==> config.mk <==
export PLATFORM = ihp-sg13g2
export DESIGN_NAME = hazard_sched_unit
export DESIGN_NICKNAME = d
export VERILOG_FILES = /design/src/rtl/hazard_sched_unit.sv
export SDC_FILE = /design/constraint.sdc
export NUM_CORES = 1
export LEC_CHECK = 0
export ABC_AREA = 1
export CORE_AREA = 18 18 93 96
export CTS_BUF_LIST = sg13g2_buf_8
export DETAILED_ROUTE_END_ITERATION = 8
export DIE_AREA = 0 0 111 114
export DONT_BUFFER_PORTS = 1
export HOLD_SLACK_MARGIN = 0.06
export PLACE_DENSITY = 0.46
export SLEW_MARGIN = 0
export SYNTH_ARGS = -nofsm -noshare
export SYNTH_HDL_FRONTEND = slang
export SYNTH_SLANG_ARGS = --single-unit
==> constraint.sdc <==
create_clock -name clk -period 1.65 [get_ports clk]
set_input_delay 0.33 -clock clk [delete_from_list [all_inputs] [get_ports clk]]
set_output_delay 0.33 -clock clk [all_outputs]
set_load 0.005 [all_outputs]
==> src/rtl/hazard_sched_unit.sv <==
// Pipeline hazard/stall/flush sequencer with E-stage forwarding and a data-memory wait FSM.
// Optional performance counters are built when PERF_CNT_EN is defined.
module hazard_sched_unit #(
  parameter int MEM_TIMEOUT = 16,
  parameter int CNT_W       = 32
) (
  input  logic             clk,
  input  logic             reset,
  input  logic [4:0]       Rs1D,
  input  logic [4:0]       Rs2D,
  input  logic [4:0]       Rs1E,
  input  logic [4:0]       Rs2E,
  input  logic [4:0]       RdE,
  input  logic [4:0]       RdM,
  input  logic [4:0]       RdW,
  input  logic [1:0]       ResultSrcE,
  input  logic             RegWriteM,
  input  logic             RegWriteW,
  input  logic             PCSrcE,
  input  logic             MemAccessM,
  input  logic             mem_ready,
  output logic [1:0]       ForwardAE,
  output logic [1:0]       ForwardBE,
  output logic             StallF,
  output logic             StallD,
  output logic             StallE,
  output logic             StallM,
  output logic             FlushD,
  output logic             FlushE,
  output logic             FlushW,
  output logic             mem_err
`ifdef PERF_CNT_EN
  ,
  output logic [CNT_W-1:0] stall_cnt,
  output logic [CNT_W-1:0] flush_cnt
`endif
);

  localparam int WCNT_W = (MEM_TIMEOUT > 0) ? $clog2(MEM_TIMEOUT + 1) : 1;
  localparam logic [WCNT_W-1:0] WCNT_MAX = '1;
  localparam logic [WCNT_W-1:0] TO_VAL   = WCNT_W'(MEM_TIMEOUT);

  typedef enum logic [1:0] {
    S_IDLE  = 2'd0,
    S_WAIT  = 2'd1,
    S_ERROR = 2'd2
  } state_t;

  state_t            state_q;
  logic [WCNT_W-1:0] wait_cnt_q;
  logic              mem_err_q;

  logic mwait;
  logic lw_stall;
  logic frozen;

  // M-stage result beats W-stage result; x0 is never forwarded.
  function automatic logic [1:0] fwd_sel(input logic [4:0] rs,
                                         input logic       rw_m,
                                         input logic [4:0] rd_m,
                                         input logic       rw_w,
                                         input logic [4:0] rd_w);
    logic [1:0] sel;
    sel = 2'b00;
    if (rs != 5'd0) begin
      if (rw_m && (rd_m == rs))      sel = 2'b10;
      else if (rw_w && (rd_w == rs)) sel = 2'b01;
    end
    return sel;
  endfunction

  assign mwait    = MemAccessM & ~mem_ready;
  assign lw_stall = (ResultSrcE == 2'b01) && (RdE != 5'd0) &&
                    ((Rs1D == RdE) || (Rs2D == RdE));
  assign frozen   = (state_q == S_ERROR) | mwait;

  always_comb begin
    ForwardAE = 2'b00;
    ForwardBE = 2'b00;
    StallF    = 1'b0;
    StallD    = 1'b0;
    StallE    = 1'b0;
    StallM    = 1'b0;
    FlushD    = 1'b0;
    FlushE    = 1'b0;
    FlushW    = 1'b0;
    if (!reset) begin
      ForwardAE = fwd_sel(Rs1E, RegWriteM, RdM, RegWriteW, RdW);
      ForwardBE = fwd_sel(Rs2E, RegWriteM, RdM, RegWriteW, RdW);
      // A frozen pipe holds E, so branch and load-use are re-evaluated on release.
      if (frozen) begin
        StallF = 1'b1;
        StallD = 1'b1;
        StallE = 1'b1;
        StallM = 1'b1;
        FlushW = 1'b1;
      end else begin
        StallF = lw_stall;
        StallD = lw_stall;
        FlushD = PCSrcE;
        FlushE = lw_stall | PCSrcE;
      end
    end
  end

  assign mem_err = mem_err_q & ~reset;

  always_ff @(posedge clk or posedge reset) begin
    if (reset) begin
      state_q    <= S_IDLE;
      wait_cnt_q <= '0;
      mem_err_q  <= 1'b0;
    end else begin
      case (state_q)
        S_IDLE: begin
          if (mwait) begin
            state_q    <= S_WAIT;
            wait_cnt_q <= WCNT_W'(1);
          end
        end
        S_WAIT: begin
          if (mem_ready) begin
            state_q    <= S_IDLE;
            wait_cnt_q <= '0;
          end else begin
            if (wait_cnt_q != WCNT_MAX) wait_cnt_q <= wait_cnt_q + WCNT_W'(1);
            if ((MEM_TIMEOUT != 0) && (wait_cnt_q == TO_VAL)) begin
              state_q   <= S_ERROR;
              mem_err_q <= 1'b1;
            end
          end
        end
        S_ERROR: mem_err_q <= 1'b1;
        default: state_q <= S_IDLE;
      endcase
    end
  end

`ifdef PERF_CNT_EN
  logic [CNT_W-1:0] stall_cnt_q, stall_cnt_d;
  logic [CNT_W-1:0] flush_cnt_q, flush_cnt_d;

  assign stall_cnt_d = stall_cnt_q + CNT_W'(StallF);
  assign flush_cnt_d = flush_cnt_q + CNT_W'(FlushE);

  always_ff @(posedge clk or posedge reset) begin
    if (reset) begin
      stall_cnt_q <= '0;
      flush_cnt_q <= '0;
    end else begin
      stall_cnt_q <= stall_cnt_d;
      flush_cnt_q <= flush_cnt_d;
    end
  end

  assign stall_cnt = stall_cnt_q;
  assign flush_cnt = flush_cnt_q;
`endif

endmodule

==> metrics.txt, run 1 <==
clock group share of total power=around a third; Hold-fix buffers, CTS=0; synth cell count leaders=inv_1, nand2_1, xnor2_1, nand3_1, nor2_1; achievable clock frequency=807 MHz; clock sink count=8; clock latency at the later pin of the worst-skew pair=0.12 ns; Vias=~840; Critical path buffers and inverters=4; routed length on Metal2=2050 um; critical path's top delay family=simple AND/OR/NAND/NOR gates; Mapped Cells=142; Data arrival, critical path=0.91 ns; TAP cells=0; Net Switching=0.123 mW; setup violation total in the final timing report=0; P&R area growth vs syn=3.46%; Avg WL per Cell=approximately 27 um; critical path type=flop to output pin; reg2reg setup slack=0.70 ns; aggregate global routing overflow=0; result of the run=complete, no violations; sum of Metal4 wire segment lengths after detailed routing=26 um; num rows=20; fraction of synthesized cell area in xor and xnor cells=approximately a fifth; proportion of total power due to net switching=20.8%; endpoint class of the critical path=output pin; CTS HTree Levels=1; Max Slew Vio Count=0; primary flip-flop cell chosen by synthesis mapping=dfrbpq_1; Placed Instance Area=0.00161 mm2; hold depth=2; Synth warnings=1; most frequently used cell type in the post-synthesis netlist=inv_1; post-detailed-route via-to-cell ratio=just under 6; Min-Delay Startpoint=mem_err_q; combinational family with the most area after synthesis=simple AND/OR/NAND/NOR gates; global-route total usage across every layer=roughly 4.3%; number of top-level pins=between 50 and 60; HPWL reported at the end of detailed placement=3390 um; compound-gate portion of the synthesized area=9.82%; antenna violations before repair=0; length of routed Metal3 wiring=1740 um; share of power burned in registers=50.5%; cell area after synthesis=0.00163 mm2; Register Area=~400 um2; weighted congestion at the end of routability-driven global placement=0.640; number of cell instances on the worst register-to-register path=7; Resize count post-CTS=0; cell occurring most often along the worst timing path=inv_1; Port Buffers=0; nets in the synthesized netlist=186; register area share after synthesis=approximately a quarter; mean cell area of the mapped netlist=11.4 um2; post-route DRC violation count=0; clock root buffer=buf_8; capturing point of the worst reg2reg path=wait_cnt_q[0]; Starting Density=approximately 29%; Setup TNS Final=0 ns; combined area of the multi-input logic cells=0.00109 mm2; clock tree from TritonCTS=done; post-CTS repair timing setup buffer count=0; via count of the first global-routing pass=914; Ant. Diodes=0; cell-internal power=0.470 mW; number of max-fanout violations in the final report=0; FILL cells=402; required time at the endpoint of the critical path=around 1.3 ns; worst rel slew slack=90.4%; final worst path period need=1.24 ns; share of synthesized cell area in and, or, nand and nor gates=36.4%; ordered cell list for the critical path=inv_1 -> nor2_1 -> inv_1 -> nand2_1 -> inv_1 -> nor2_1 -> inv_1 -> nand2_1; drt first pass iters=4; Synth cell types=22; fin crit share=75.1%; maximum vdd ir drop=roughly 0.0044 V; Logic pwr share=17.8%; overall die area=0.0127 mm2; total CTS buffers=3; maximum buffer depth of the clock tree=2; Die Y-Extent=between 100 and 150 um; reg-to-reg critical path startpoint=wait_cnt_q[0]; Die Span X=111 um; multiplexer fraction of the synthesized cell area=0%; Final Hold Viols=0; routed wire length=3810 um; most area-hungry cell type in the Yosys netlist=dfrbpq_1; top-area cell type share of the netlist area=about a quarter; crit-path max FO=4; global-route wire length before repair=5950 um; clock-pin slew of the registers on the worst-case setup and hold paths=0.02 ns; Tightest Pin Transition=0.242 ns; post-route cell area=roughly 0.0017 mm2; number of flip-flops and latches in the synthesized netlist=8; Core Box Area=around 0.0056 mm2; max cap viols=0; peak per-stage delay on the critical path=0.22 ns; antenna-violating nets left=0; proportion of layout cells with a drive suffix above 1=5.59%; maximum number of pins on one net before global-route repair=8; standby leakage power=roughly 250 nW; worst hold path type=flop to flop; CP Launch Type=flop; Area contributors post-synth=dfrbpq_1, xnor2_1, nand2_1; worst hold endpoint=mem_err_q; power density over the cells=between 300 and 400 mW/mm2; setup repair after global routing missed its margin=no; NumNets Final=189; Slowest-stage cell, CP=dfrbpq_1; Starting DRT DRC Count=36; Post-Route Skew=0.000396 ns
[kinds of logic after synthesis]
| family | Yosys count |
|---|---|
| compound gates | 16 |
| xor+xnor | 23 |
| buf+inv | 26 |
| flops | 8 |
| simple gates | 69 |
[how the worst max path moves through the flow]
stage,startpoint,to,slack [ns],cells past startpoint
floorplan,reset,ForwardAE[0],0.43,5
global placement,reset,ForwardAE[0],0.40,5
detailed placement,reset,ForwardAE[0],0.39,5
CTS,state_q[1],StallF,0.37,8
global route,state_q[1],StallD,0.27,8
finish,state_q[1],StallF,0.41,8
[tightest hold or removal path, cell delays in order, from the launching register on]
cell and delay, ns:
dfrbpq_1 0.17, inv_1 0.04, nand3_1 0.04
[cells in the final DEF, fill, tap and decap left out]
cell type	n
a21oi_1	7
a21oi_2	2
a22oi_1	2
and2_1	1
and3_1	1
buf_1	1
buf_8	3
dfrbpq_1	8
inv_1	22
inv_2	1
nand2_1	18
nand2b_1	8
nand3_1	14
nand3b_1	1
nand4_1	1
nor2_1	14
nor2_2	1
nor3_1	6
nor3_2	1
nor4_1	3
o21ai_1	5
xnor2_1	18
xor2_1	5
[through the flow]
stage | worst slack, ns | instances | total power [mW] | util, % | hold slack, ns
global route | 0.269 | 143 | 0.625 | 29.9 | 0.340
CTS | 0.368 | 143 | 0.597 | 29.9 | 0.307
global placement | 0.404 | 140 | 0.406 | 28.6 | 0.294
floorplan | 0.428 | 142 | 0.389 | - | 0.281
detailed placement | 0.387 | 140 | 0.408 | 28.6 | 0.298
finish | 0.411 | 143 | 0.594 | 29.9 | 0.303
[flip-flops by register name, indices dropped and copies added, names as in the netlist]
name / cells
wait_cnt_q: 5
mem_err_q: 1
state_q: 2
[cell type report]
cell class	instances	share of cell area, %
flip-flops and latches	8	23.3
inverters	23	7.55
multi-input cells	108	64.5
repair buffers	1	0.431
clock buffers	3	4.21
[per-layer routing]
layer,track usage (%),vias to the layer above,part of all wire (%)
Metal5,0,-,0
Metal2,11.1,369,54
Metal4,0,0,0.68
Metal3,6.82,8,46
Metal1,-,462,-
[power groups by stage]
stage / Combinational [mW] / Clock, mW / Sequential (mW)
finish: 0.105 / 0.188 / 0.300
global route: 0.122 / 0.199 / 0.303
CTS: 0.106 / 0.190 / 0.301
detailed placement: 0.106 / 0 / 0.302
global placement: 0.104 / 0 / 0.302
floorplan: 0.0903 / 0 / 0.299
Power figures use the tool's default switching activity.
==> run 2, diff against run 1 <==
- clock period: 1.65 -> 1.24 ns (I/O delays scaled with it)
==> run 2 against run 1 <==
First-iteration DRC count shrank 44%. Via count grew 4.3%. Sequential cell count is the same.
==> metrics.txt, run 2 (synthesis gave the netlist of run 1 again) <==
result of the run=complete, no violations; hold depth=2; Starting DRT DRC Count=20; via count of the first global-routing pass=898; antenna violations before repair=0; global-route wire length before repair=~5800 um; global-route total usage across every layer=4.17%; Vias=around 900; NumNets Final=approximately 190; routed wire length=around 3700 um; drt first pass iters=4; capturing point of the worst reg2reg path=wait_cnt_q[2]; total power draw=roughly 0.79 mW; Max Slew Vio Count=0; num rows=20; P&R area growth vs syn=4.35%; clock-pin slew of the registers on the worst-case setup and hold paths=0.02 ns; Hold-fix buffers, CTS=0; endpoint class of the critical path=output pin; clock tree from TritonCTS=done; CP Launch Type=flop; aggregate global routing overflow=0; clock root buffer=buf_8; post-CTS repair timing setup buffer count=0; Die Span X=111 um; final worst-path setup slack=0.202 ns; Ant. Diodes=0; number of cell instances on the worst register-to-register path=6; Core Box Area=0.00562 mm2; crit-path max FO=4; Final Hold Viols=0; Slowest-stage cell, CP=dfrbpq_1; Resize count post-CTS=0; maximum vdd ir drop=0.00397 V; Min-Delay Startpoint=MemAccessM; ordered cell list for the critical path=inv_1 -> nor2_1 -> inv_1 -> nand2_1 -> nor2_1 -> nand3_1 -> nand2_1; Die Y-Extent=between 100 and 150 um; HPWL reported at the end of detailed placement=3370 um; worst hold margin=0.297 ns; Final Core Density=30.2%; reg-to-reg critical path startpoint=wait_cnt_q[0]; overall die area=between 0.01 and 0.015 mm2; power density over the cells=463 mW/mm2; max cap viols=0; worst rel slew slack=90.0%; setup repair after global routing missed its margin=no; post-route DRC violation count=0; Tightest Pin Transition=0.250 ns; weighted congestion at the end of routability-driven global placement=0.619; most common library cell in the layout ignoring fill and taps=inv_1; Post-Route Skew=0.000265 ns; Data arrival, critical path=0.79 ns; clock sink count=8; Setup TNS Final=0 ns; antenna-violating nets left=0; Starting Density=28.9%; worst hold path type=input pin to flop; maximum buffer depth of the clock tree=2; number of max-fanout violations in the final report=0; highest-count cells in the layout ignoring fill and taps=inv_1, nand2_1, xnor2_1; final worst path period need=1.04 ns; post-detailed-route via-to-cell ratio=around 6.0; reg2reg setup slack=0.32 ns; maximum number of pins on one net before global-route repair=8; setup violation total in the final timing report=0; launching instance or port of the critical path=state_q[1]; flip-flop count of the largest register after layout=5; proportion of layout cells with a drive suffix above 1=~5.5%; clock latency at the later pin of the worst-skew pair=~0.12 ns; Avg WL per Cell=between 20 and 30 um; Port Buffers=0; required time at the endpoint of the critical path=between 0.9 and 1 ns; worst hold endpoint=state_q[0]; standby leakage power=248 nW; CTS HTree Levels=1; largest reg by FF count=wait_cnt_q; total CTS buffers=3; fin crit share=between 80% and 90%; peak per-stage delay on the critical path=0.20 ns; dpl ws=approximately 0.24 ns; critical path type=flop to output pin; number of top-level pins=56; TAP cells=0; largest registers in the final layout=wait_cnt_q: 5 flops, state_q: 2 flops, mem_err_q: 1 flops; achievable clock frequency=963 MHz
## run 2: cell types whose count changed in the layout (fill, tap and decap cells not counted)
cell,previous run,this run
buf_1,1,3
## run 2: metrics by stage
stage               instance area [um2]  cells
floorplan                          1630    142
detailed placement                 1630    142
global route                       1700    145
global placement                   1630    142
finish                             1700    145
CTS                                1700    145
## run 2: area by class of cell
class	instances	area, um2
multi-input cells	108	1090
fillers	404	3930
repair buffers	3	21.8
clock buffers	3	70.8
inverters	23	127
flip-flops and latches	8	392
## run 2: worst max path at each step
stage,to,slack (ns),cells past startpoint
5_1_grt,StallM,0.1,7
3_5_place_dp,ForwardAE[0],0.24,5
6_report,FlushE,0.20,7
2_1_floorplan,ForwardAE[0],0.18,5
4_1_cts,FlushW,0.18,7
3_3_place_gp,ForwardAE[0],0.24,5
## run 2: per-layer routing
| metal | global-route usage [%] | share of wire, % | vias to the layer above | routed length (um) |
|---|---|---|---|---|
| Metal1 | - | - | 465 | - |
| Metal2 | 10.6 | 51 | 388 | 1920 |
| Metal3 | 6.62 | 46 | 22 | 1730 |
| Metal4 | 0 | 2.3 | 0 | 86 |
| Metal5 | 0 | 0 | - | 0 |
## run 2: report_power, final
part	internal (mW)	switching, mW	total, mW
clock	0.177	0.0672	0.245
combinational	0.0653	0.0757	0.141
sequential	0.383	0.0165	0.400
## run 2: worst max-delay path: cells and delay by family (launching register included)
family | cells | cell delay, ns
buffers and inverters | 2 | 0.10
flip-flops | 1 | 0.20
AND/OR/NAND/NOR | 5 | 0.35
